`src/rtl/sseg_controller.sv`:
```
// rtl/sseg_controller.sv - bus-mapped four-digit multiplexed seven-segment display controller
// Optional build macro SSEG_BLANK_LEADING_ZEROS_EN blanks leading zero digits above digit 0.
module sseg_controller #(
  parameter logic [31:0] BASE_ADDR   = 32'h0000_2008,
  parameter int          REFRESH_DIV = 100000
) (
  input  logic        clk,
  input  logic        rst,
  input  logic        req,
  input  logic        we,
  input  logic [31:0] addr,
  input  logic [31:0] wdata,
  input  logic [3:0]  be,
  output logic        ack,
  output logic [31:0] rdata,
  output logic [3:0]  an,
  output logic [6:0]  seg,
  output logic        dp
);

  localparam int DIV_W = (REFRESH_DIV > 2) ? $clog2(REFRESH_DIV) : 1;

  logic [23:0]      ctrl;
  logic [DIV_W-1:0] div_cnt;
  logic [1:0]       idx;
  logic             hit;
  logic             wrap;
  logic [3:0]       nib;
  logic             digit_on;
  logic             lead_zero;
  logic [3:0]       an_nxt;
  logic [6:0]       seg_nxt;
  logic             dp_nxt;
  logic [3:0]       en_vec;
  logic [3:0]       dp_vec;

  // Byte 3 of the bus word and the byte offset within the word are never used.
  logic unused_bits;
  assign unused_bits = &{1'b0, be[3], addr[1:0], wdata[31:24]};

  assign hit    = req && (addr[31:2] == BASE_ADDR[31:2]);
  assign wrap   = (div_cnt == DIV_W'(REFRESH_DIV - 1));
  assign en_vec = ctrl[23:20];
  assign dp_vec = ctrl[19:16];

  function automatic logic [6:0] hex_decode(input logic [3:0] v);
    logic [6:0] s;
    case (v)
      4'h0: s = 7'h40;
      4'h1: s = 7'h79;
      4'h2: s = 7'h24;
      4'h3: s = 7'h30;
      4'h4: s = 7'h19;
      4'h5: s = 7'h12;
      4'h6: s = 7'h02;
      4'h7: s = 7'h78;
      4'h8: s = 7'h00;
      4'h9: s = 7'h10;
      4'hA: s = 7'h08;
      4'hB: s = 7'h03;
      4'hC: s = 7'h46;
      4'hD: s = 7'h21;
      4'hE: s = 7'h06;
      default: s = 7'h0E;
    endcase
    return s;
  endfunction

  always_comb begin
    nib = 4'h0;
    case (idx)
      2'd0: nib = ctrl[3:0];
      2'd1: nib = ctrl[7:4];
      2'd2: nib = ctrl[11:8];
      default: nib = ctrl[15:12];
    endcase
  end

`ifdef SSEG_BLANK_LEADING_ZEROS_EN
  // A digit is a leading zero when it and every more significant nibble are zero.
  always_comb begin
    lead_zero = 1'b0;
    case (idx)
      2'd1: lead_zero = (ctrl[15:4] == 12'h000);
      2'd2: lead_zero = (ctrl[15:8] == 8'h00);
      2'd3: lead_zero = (ctrl[15:12] == 4'h0);
      default: lead_zero = 1'b0;
    endcase
  end
`else
  assign lead_zero = 1'b0;
`endif

  always_comb begin
    digit_on = en_vec[idx] && !lead_zero;
    an_nxt   = digit_on ? ~(4'b0001 << idx) : 4'hF;
    seg_nxt  = digit_on ? hex_decode(nib) : 7'h7F;
    dp_nxt   = ~(digit_on && dp_vec[idx]);
  end

  always_ff @(posedge clk or posedge rst) begin
    if (rst) begin
      ctrl    <= '0;
      div_cnt <= '0;
      idx     <= 2'd0;
      ack     <= 1'b0;
      rdata   <= '0;
      an      <= 4'hF;
      seg     <= 7'h7F;
      dp      <= 1'b1;
    end else begin
      ack   <= hit;
      rdata <= (hit && !we) ? {8'h00, ctrl} : 32'h0;
      if (hit && we) begin
        for (int k = 0; k < 3; k++) begin
          if (be[k]) ctrl[8*k +: 8] <= wdata[8*k +: 8];
        end
      end
      if (wrap) begin
        div_cnt <= '0;
        idx     <= idx + 2'd1;
      end else begin
        div_cnt <= div_cnt + DIV_W'(1);
      end
      an  <= an_nxt;
      seg <= seg_nxt;
      dp  <= dp_nxt;
    end
  end

endmodule

```
`config.mk`:
```
export PLATFORM = ihp-sg13g2
export DESIGN_NAME = sseg_controller
export DESIGN_NICKNAME = d
export VERILOG_FILES = /design/src/rtl/sseg_controller.sv
export SDC_FILE = /design/constraint.sdc
export NUM_CORES = 1
export LEC_CHECK = 0
export ABC_AREA = 1
export BUFFER_PORTS_ARGS = -buffer_cell sg13g2_buf_2
export CAP_MARGIN = 15
export CORE_MARGIN = 20
export CORE_UTILIZATION = 51
export CTS_CLUSTER_SIZE = 7
export DETAILED_ROUTE_END_ITERATION = 8
export PLACE_DENSITY_LB_ADDON = 0.12
export SYNTH_ARGS = -nofsm -noshare
export SYNTH_HDL_FRONTEND = slang
export SYNTH_SLANG_ARGS = --single-unit
```
`constraint.sdc`:
```
create_clock -name clk -period 2.1 [get_ports clk]
set_input_delay 0.315 -clock clk [delete_from_list [all_inputs] [get_ports clk]]
set_output_delay 0.315 -clock clk [all_outputs]
set_load 0.02 [all_outputs]
```
==> results.py, run 1 <==
metrics = {
    "cts": {
        "clock_path_buffers": 2,
        "cts_max_level": 4,
        "clk_transition_reported_paths_ns": 0.03,
        "cts_resized": 0,
        "cts.sinks": 80,
        "clock-root-buffer": "buf_4",
        "clk_latency_ns": 0.33,
        "cts_hold_buf": 0,
        "cts_tree": "done",
        "cts_setup_buffers": 0,
        "cts_buffers": 17,
    },
    "final_layout": {
        "fillers": 582,
        "seq_area_um2": 3920,
        "multiInputGateArea_um2": 1740,
        "post-route-util_pct": 65.0,
        "nNetsFinal": 557,
        "layout-drive-gt1-share_pct": 26.1,
        "stdcell_area_um2": 7490,
        "fin_cells": 483,
        "area_growth_syn_to_layout_pct": 22.4,
        "antennaDiodeCount": 0,
    },
    "sta": {
        "max-slew-margin-rel_pct": 81.0,
        "period_share_pct": 76.9,
        "skew_ns": 0.00242,
        "fmaxAchievable_mhz": 619,
        "worst_pin_slew_ns": 0.475,
        "hold_ws_ns": 0.150,
        "timing.setup.tns_ns": 0,
        "period_minus_slack_ns": 1.61,
        "drv_fanout": 1,
        "finalSetupViolCount": 0,
        "rsz0062_at_grt": "no",
        "slew_viol_final": 0,
        "hold_viol": 0,
    },
    "global_routing": {
        "antenna_found_initial": 0,
        "grt_pass1_wl_um": 17600,
        "grt_pass1_vias": 2793,
        "overflow": 0,
        "grtUsageTotal_pct": 7.22,
        "grt_max_degree": 17,
    },
    "die": {
        "die_w_um": 150,
        "rows": 28,
        "initial_core_util_pct": 53.1,
        "taps": 0,
        "core_area_um2": 11500,
        "die-height_um": 150,
        "die_area_um2": 22400,
        "num_io_pins": 117,
    },
    "logic_synthesis": {
        "yosysWarnings": 1,
        "yosysTopAreaCell": "dfrbpq_1",
        "yosysUniqueCellTypes": 26,
        "netlist_area_um2": 6120,
        "synth_seq_cells": 80,
        "avgSynthCellArea_um2": 17.2,
        "syn_inst": 356,
        "synth_top_area_share_pct": 64.0,
        "synth_area_leaders": "dfrbpq_1 64%, nor2_1 6.3%, inv_1 5.8%",
        "synth-seq-area-share_pct": 64.0,
    },
    "detailed_routing": {
        "drt_iter0_drc": 124,
        "wl_metal2_um": 6030,
        "route.metal3.wl_um": 5200,
        "wirelength_um": 11400,
        "drc": 0,
        "wl_per_cell_um": 23.6,
        "firstDrtPassIters": 4,
        "ant_nets": 0,
        "wl_metal4_um": 195,
        "routed-via-count": 2624,
        "routed_via_density": 5.43,
    },
    "run": {
        "cap_violations": 0,
    },
    "critical_path": {
        "reg2reg_slack_ns": 0.49,
        "worstPathRequired_ns": 2.31,
        "arrival_ns": 1.82,
        "worst_setup_path_end_kind": "register",
        "r2r_cells": 9,
        "crit_path_start_kind": "register",
        "crit_type": "register to register",
        "crit_fanout": 4,
    },
    "placed_design": {
        "hpwl_um": 9130,
        "buffer_ports.inserted": 97,
        "place.gp.congestion": 0.602,
        "place_area_um2": 7100,
        "placed_cells": 466,
    },
    "worst_hold_path": {
        "whs_path_depth": 3,
        "min_path_type": "primary input to register",
    },
    "power": {
        "powerDensity_nw_per_um2": 398,
        "max-vdd-ir-drop_uv": 4380,
        "leakagePower_nw": 294,
    },
    "status": {
        "status": "complete, but fails checks",
        "violations": "fanout limit",
    },
}
-- stage by stage --
stage	power, mW	setup WS, ns
final	2.98	0.485
after global routing	3.06	0.334
after floorplan	2.02	0.189
after global placement	2.06	0.500
after detailed placement	2.06	0.476
after CTS	3.00	0.505
-- cell usage after synthesis --
cell type and instances:
nand2_1 43, dfrbpq_1 80, nor3_2 3, xor2_1 3
nand2_2 2, nor2b_2 4, inv_1 65, xnor2_1 4
a221oi_1 1, nand2b_1 1, nor3_1 11, nor4_1 8
nor2b_1 4, a21oi_1 9, o21ai_1 28, and3_1 1
a22oi_1 9, nand2b_2 1, nor2_1 53, and4_1 1
nand3_1 3, buf_1 14, and2_1 3, nand4_1 3
a21o_1 1, tielo 1
-- cells by family after synthesis --
kind of cell              share of synthesized area (%)
and+or+nand+nor                                    19.3
DFF                                                64.0
buffers and inverters                              7.44
AOI/OAI and AO/OA                                  7.52
xor gates and xnor gates                           1.66
other                                             0.119
-- final timing paths --
kind                                            from                    end
worst max register to register  div_cnt[0]$_DFF_PP0_  div_cnt[16]$_DFF_PP0_
worst max-delay path            div_cnt[0]$_DFF_PP0_  div_cnt[16]$_DFF_PP0_
worst min register to register  div_cnt[1]$_DFF_PP0_   div_cnt[1]$_DFF_PP0_
max in group asynchronous                        rst    rdata[20]$_DFF_PP0_
worst min-delay path                        wdata[4]    ctrl[4]$_DFFE_PP0P_
min in group asynchronous                        rst    ctrl[1]$_DFFE_PP0P_
-- state kept, by name (all words and copies together) (netlist names) --
signal and cells:
ctrl 24, rdata 24, div_cnt 17, seg 7, an 4, idx 2
ack 1, dp 1
-- where the power goes --
part	switching (mW)	internal [mW]
logic	0.0364	0.0346
registers	0.00000000367	1.97
clock network	0.370	0.573
-- final cells by class --
class	count	share of cell area [%]
sequential	80	52.3
multi-input combinational	196	23.2
timing repair buffer	117	13.7
clock buffer	17	5.23
inverter	65	4.72
tie	8	0.775
-- worst max-delay path: stages, from the launching register on --
cell and delay [ns]:
dfrbpq_1 0.21, nand2_2 0.09, nor3_2 0.14, nand4_1 0.19, nor3_2 0.17, nand4_1 0.29
nor3_2 0.20, nand2_2 0.09, nand2b_2 0.04, nor2b_2 0.09
-- layer usage --
layer,up-vias,global-route usage [%],part of all wire [%]
Metal5,-,0,0
Metal4,0,0,1.7
Metal3,36,11.9,46
Metal2,1159,17.6,53
Metal1,1429,-,-
-- cells in the final DEF, fill, tap and decap left out --
| cell | instances |
|---|---|
| a21o_1 | 1 |
| buf_1 | 18 |
| nor2b_2 | 4 |
| and4_1 | 1 |
| nor2b_1 | 4 |
| nand4_1 | 3 |
| a22oi_1 | 9 |
| nand3_1 | 3 |
| a221oi_1 | 1 |
| and2_1 | 3 |
| nand2b_1 | 1 |
| a21oi_1 | 9 |
| buf_8 | 16 |
| nor4_1 | 8 |
| nor2_1 | 53 |
| dfrbpq_1 | 80 |
| nor3_1 | 11 |
| buf_2 | 99 |
| xnor2_1 | 4 |
| nand2_1 | 43 |
| nand2b_2 | 1 |
| xor2_1 | 3 |
| nand2_2 | 2 |
| nor3_2 | 3 |
| buf_4 | 1 |
| o21ai_1 | 28 |
| inv_1 | 65 |
| and3_1 | 1 |
| tielo | 8 |
Power figures use the tool's default switching activity.
==> inputs of run 2 (changes only) <==
==> constraint.sdc (replaced) <==
create_clock -name clk -period 1.6 [get_ports clk]
set_input_delay 0.24 -clock clk [delete_from_list [all_inputs] [get_ports clk]]
set_output_delay 0.24 -clock clk [all_outputs]
set_load 0.02 [all_outputs]
==> run 2 against run 1 <==
Effect of this change:
- routed wire length down 0.69%
- cell area is 1.1% higher
- register-to-register slack lost 0.33 ns
- clock-buffer cell count stayed put
- highest routed layer is now Metal5
- the run still ends with fanout limit unresolved
- combinational power increased by 35%
- die area unchanged
- cell count up 2.1%
- setup slack lost 0.33 ns
- utilization grew 0.69 points
- global-route usage is essentially flat
==> results.py, run 2 (same netlist as run 1, synthesis figures left out) <==
metrics = {
    "status": {
        "status": "complete, but fails checks",
        "violations": "fanout limit",
    },
    "critical_path": {
        "path_delay_family": "simple AND/OR/NAND/NOR gates",
        "crit_buf_inv": 2,
        "critPathMaxStageDelay_ns": 0.25,
        "cpMostUsedCell": "inv_1",
        "slowest_stage": "nor2_1",
        "reg2reg_slack_ns": 0.16,
        "worst-path-stages": 8,
        "worstPathRequired_ns": 1.79,
        "regToRegEndpoint": "seg[1]$_DFF_PP1_",
        "crit_fanout": 6,
        "crit_type": "register to register",
        "crit_path_start_kind": "register",
        "worst_setup_path_end_kind": "register",
        "r2r_cells": 8,
        "startpoint": "idx[1]$_DFFE_PP0P_",
        "reg2reg_from": "idx[1]$_DFFE_PP0P_",
        "cp_cell_sequence": "inv_1 > nor2_1 > a22oi_1 > and3_1 > inv_1 > nand2_1 > a21o_1 > nor3_1",
        "arrival_ns": 1.63,
        "endpoint": "seg[1]$_DFF_PP1_",
    },
    "die": {
        "die-height_um": 150,
        "num_io_pins": 117,
        "taps": 0,
        "die_area_um2": 22400,
        "rows": 28,
        "core_area_um2": 11500,
        "initial_core_util_pct": 53.1,
        "die_w_um": 150,
    },
    "global_routing": {
        "grt_pass1_vias": 2756,
        "antenna_found_initial": 0,
        "grt_max_degree": 17,
        "grt_pass1_wl_um": 17400,
        "grtUsageTotal_pct": 7.23,
        "overflow": 0,
    },
    "final_layout": {
        "reg_top3": "ctrl: 24 flops, rdata: 24 flops, div_cnt: 17 flops",
        "final_common_cell": "buf_2",
        "antennaDiodeCount": 0,
        "area_growth_syn_to_layout_pct": 23.7,
        "layout-drive-gt1-share_pct": 26.4,
        "layout.cells.most_common_list": "102 x buf_2, 80 x dfrbpq_1, 64 x inv_1",
        "post-route-util_pct": 65.7,
        "nNetsFinal": 567,
    },
    "sta": {
        "max-slew-margin-rel_pct": 84.6,
        "period_minus_slack_ns": 1.44,
        "slew_viol_final": 0,
        "worst_pin_slew_ns": 0.387,
        "drv_fanout": 1,
        "skew_ns": 0.00630,
        "timing.setup.tns_ns": 0,
        "hold_viol": 0,
        "period_share_pct": 90.0,
        "fmaxAchievable_mhz": 694,
        "rsz0062_at_grt": "no",
        "finalSetupViolCount": 0,
    },
    "placed_design": {
        "place.gp.congestion": 0.599,
        "buffer_ports.inserted": 97,
        "hpwl_um": 9360,
    },
    "cts": {
        "cts_max_level": 4,
        "clk_latency_ns": 0.33,
        "clk_transition_reported_paths_ns": 0.03,
        "cts.sinks": 80,
        "cts_tree": "done",
        "cts_resized": 0,
        "cts_setup_buffers": 0,
        "clock-root-buffer": "buf_4",
        "clock_path_buffers": 2,
        "cts_hold_buf": 0,
        "cts_buffers": 17,
    },
    "detailed_routing": {
        "firstDrtPassIters": 4,
        "drc": 0,
        "routed-via-count": 2594,
        "routed_via_density": 5.26,
        "ant_nets": 0,
        "wl_per_cell_um": 23.0,
        "wirelength_um": 11300,
        "drt_iter0_drc": 114,
    },
    "power": {
        "leakagePower_nw": 289,
        "powerDensity_nw_per_um2": 516,
        "max-vdd-ir-drop_uv": 9000,
    },
    "run": {
        "cap_violations": 0,
    },
    "worst_hold_path": {
        "min_path_type": "primary input to register",
    },
}
## run 2: cell count changes in the layout (fill, tap and decap cells not counted), sizes merged
cell  before  now
buf      134  144
## run 2: how the worst min path moves through the flow
stage / from / to / slack (ns) / depth (start not counted)
3_5_place_dp: div_cnt[1]$_DFF_PP0_ / div_cnt[1]$_DFF_PP0_ / 0.27 / 1
6_report: wdata[4] / ctrl[4]$_DFFE_PP0P_ / 0.07 / 3
4_1_cts: wdata[18] / ctrl[18]$_DFFE_PP0P_ / 0.05 / 3
2_1_floorplan: div_cnt[1]$_DFF_PP0_ / div_cnt[1]$_DFF_PP0_ / 0.26 / 1
3_3_place_gp: div_cnt[1]$_DFF_PP0_ / div_cnt[1]$_DFF_PP0_ / 0.27 / 1
5_1_grt: wdata[18] / ctrl[18]$_DFFE_PP0P_ / 0.05 / 3
## run 2: stage by stage
step                      hold slack, ns  total power [mW]  setup WS, ns  instance area, um2  cells
after CTS                         0.0531              3.93         0.166                7570    493
final                             0.0711              3.91         0.160                7570    493
after floorplan                    0.258              2.65         0.249                6180    363
after global placement             0.269              2.70         0.110                7180    476
after global routing              0.0473              4.01        0.0130                7570    493
after detailed placement           0.274              2.70        0.0864                7180    476
## run 2: routing by layer
layer	wire length (um)	share of wire [%]	up-vias	track usage (%)
Metal1	-	-	1446	-
Metal2	6120	54	1126	18.0
Metal3	5090	45	20	11.6
Metal4	121	1.1	2	0
Metal5	6	0.053	-	0
## run 2: cell type report
type	count	area, um2
Fill cell	587	3960
Sequential cell	80	3920
Multi-Input combinational cell	196	1740
Timing Repair Buffer	127	1110
Clock buffer	17	392
Inverter	65	356
Tie cell	8	58.1
## run 2: report_power, final
| part | internal, mW | switching, mW |
|---|---|---|
| registers | 2.58 | 0.00000000461 |
| clock network | 0.752 | 0.472 |
| logic | 0.0474 | 0.0489 |
## run 2: worst reg2reg max path: cells and delay by family, from the launching register on
| family | cells | stage delay [ns] |
|---|---|---|
| DFF | 1 | 0.22 |
| and+or+nand+nor | 4 | 0.62 |
| AOI/OAI and AO/OA | 2 | 0.29 |
| buffers and inverters | 2 | 0.18 |
==> inputs of run 3 (changes only) <==
--- a/config.mk
+++ b/config.mk
@@ -8,7 +8,6 @@
 export ABC_AREA = 1
 export BUFFER_PORTS_ARGS = -buffer_cell sg13g2_buf_2
 export CAP_MARGIN = 15
-export CORE_MARGIN = 20
 export CORE_UTILIZATION = 51
 export CTS_CLUSTER_SIZE = 7
 export DETAILED_ROUTE_END_ITERATION = 8
==> run 3 against run 2 <==
Effect of this change:
- clock skew is 0.0012 ns lower
- register-to-register slack worse by 0.02 ns
- via count is 2.8% higher
- the flow still finishes with violations (fanout limit)
- non-clock buffer count is 6 higher
- sequential share of layout area is 0.39 points lower
- critical path depth is 1 higher
- sequential power hardly changed
- clock-buffer cell count stayed put
==> results.py, run 3 (same netlist as run 1, synthesis figures left out) <==
metrics = {
    "status": {
        "status": "complete, but fails checks",
        "violations": "fanout limit",
    },
    "sta": {
        "finalWorstSetupSlack_ns": 0.136,
        "slew_viol_final": 0,
        "worst_pin_slew_ns": 0.381,
        "period_minus_slack_ns": 1.46,
        "timing.setup.tns_ns": 0,
        "hold_viol": 0,
        "rsz0062_at_grt": "no",
        "period_share_pct": 91.5,
        "fmaxAchievable_mhz": 683,
        "max-slew-margin-rel_pct": 84.8,
        "drv_fanout": 1,
        "skew_ns": 0.00509,
        "finalSetupViolCount": 0,
    },
    "power": {
        "max-vdd-ir-drop_uv": 4470,
        "powerDensity_nw_per_um2": 514,
        "power.total_mw": 3.93,
        "leakagePower_nw": 285,
    },
    "detailed_routing": {
        "ant_nets": 0,
        "drc": 0,
        "firstDrtPassIters": 6,
        "drt_iter0_drc": 127,
        "routed_via_density": 5.34,
        "wl_per_cell_um": 22.2,
        "routed-via-count": 2666,
        "wirelength_um": 11100,
    },
    "placed_design": {
        "buffer_ports.inserted": 97,
        "hpwl_um": 8850,
        "place.gp.congestion": 0.570,
        "place_ws_ns": 0.0736,
    },
    "cts": {
        "cts_max_level": 4,
        "clk_latency_ns": 0.33,
        "cts_tree": "done",
        "clock-root-buffer": "buf_4",
        "cts.sinks": 80,
        "cts_hold_buf": 0,
        "clk_transition_reported_paths_ns": 0.03,
        "clock_path_buffers": 2,
        "cts_buffers": 17,
    },
    "final_layout": {
        "nNetsFinal": 573,
        "post-route-util_pct": 66.2,
        "area_growth_syn_to_layout_pct": 24.7,
        "antennaDiodeCount": 0,
        "multiInputGateArea_um2": 1740,
        "fillers": 596,
        "seq_area_um2": 3920,
        "layout-drive-gt1-share_pct": 26.7,
        "final_common_cell": "buf_2",
        "reg_top3": "ctrl: 24 flops, rdata: 24 flops, div_cnt: 17 flops",
        "layout.cells.most_common_list": "100 x buf_2, 78 x dfrbpq_1, 64 x inv_1",
    },
    "critical_path": {
        "crit_type": "register to register",
        "arrival_ns": 1.68,
        "crit_path_start_kind": "register",
        "crit_fanout": 4,
        "worst_setup_path_end_kind": "register",
        "worstPathRequired_ns": 1.81,
        "r2r_cells": 9,
    },
    "run": {
        "cap_violations": 0,
    },
    "global_routing": {
        "grt_max_degree": 17,
        "grt_pass1_vias": 2811,
        "overflow": 0,
        "grtUsageTotal_pct": 7.51,
        "antenna_found_initial": 0,
        "grt_pass1_wl_um": 17600,
    },
    "die": {
        "taps": 0,
        "die_area_um2": 20900,
        "num_io_pins": 117,
        "initial_core_util_pct": 53.1,
        "rows": 28,
        "die_w_um": 145,
        "die-height_um": 145,
        "core_area_um2": 11500,
    },
    "worst_hold_path": {
        "min_path_type": "primary input to register",
        "whs_path_depth": 3,
    },
}
-- run 3: routing by layer --
metal | global-route usage, % | routed length (um) | vias to the layer above
Metal5 | 0 | 0 | -
Metal4 | 0 | 187 | 0
Metal3 | 12.1 | 5050 | 42
Metal2 | 18.7 | 5840 | 1163
Metal1 | - | - | 1461
-- run 3: report_power, final --
part / internal [mW] / switching (mW)
clock: 0.753 / 0.488
sequential: 2.59 / 0.00000000508
combinational: 0.0494 / 0.0492
-- run 3: repair_timing --
action	CTS	global route
setup endpoints to repair	0	1
gates resized for setup	0	2
setup buffers	0	9
-- run 3: worst max-delay path: stages, from the launching register on --
cell	delay, ns
dfrbpq_2	0.20
nand2_2	0.07
nor3_2	0.15
nand4_1	0.19
nor3_2	0.15
nand4_1	0.19
nor3_2	0.18
nand2_2	0.09
nand2b_2	0.03
nor2b_2	0.09
-- run 3: worst paths after layout --
| kind | start | slack, ns | to |
|---|---|---|---|
| max reg2reg | div_cnt[1]$_DFF_PP0_ | 0.14 | div_cnt[16]$_DFF_PP0_ |
| min in group asynchronous | rst | 0.26 | ctrl[1]$_DFFE_PP0P_ |
| min | wdata[15] | 0.07 | ctrl[15]$_DFFE_PP0P_ |
| max | div_cnt[1]$_DFF_PP0_ | 0.14 | div_cnt[16]$_DFF_PP0_ |
| max in group asynchronous | rst | 1.00 | rdata[7]$_DFF_PP0_ |
| min reg2reg | div_cnt[0]$_DFF_PP0_ | 0.26 | div_cnt[0]$_DFF_PP0_ |
-- run 3: layout make-up --
cell class | instances | area share (%)
Sequential cell | 80 | 51.4
Multi-Input combinational cell | 196 | 22.8
Timing Repair Buffer | 133 | 15.3
Clock buffer | 17 | 5.13
Inverter | 65 | 4.66
Tie cell | 8 | 0.760
-- run 3: metrics by stage --
stage	hold slack (ns)	cell area [um2]	std cells
5_1_grt	0.0534	7640	499
3_5_place_dp	0.270	7180	473
6_report	0.0688	7640	499
4_1_cts	0.0599	7570	490
3_3_place_gp	0.268	7180	473
2_1_floorplan	0.258	6180	363
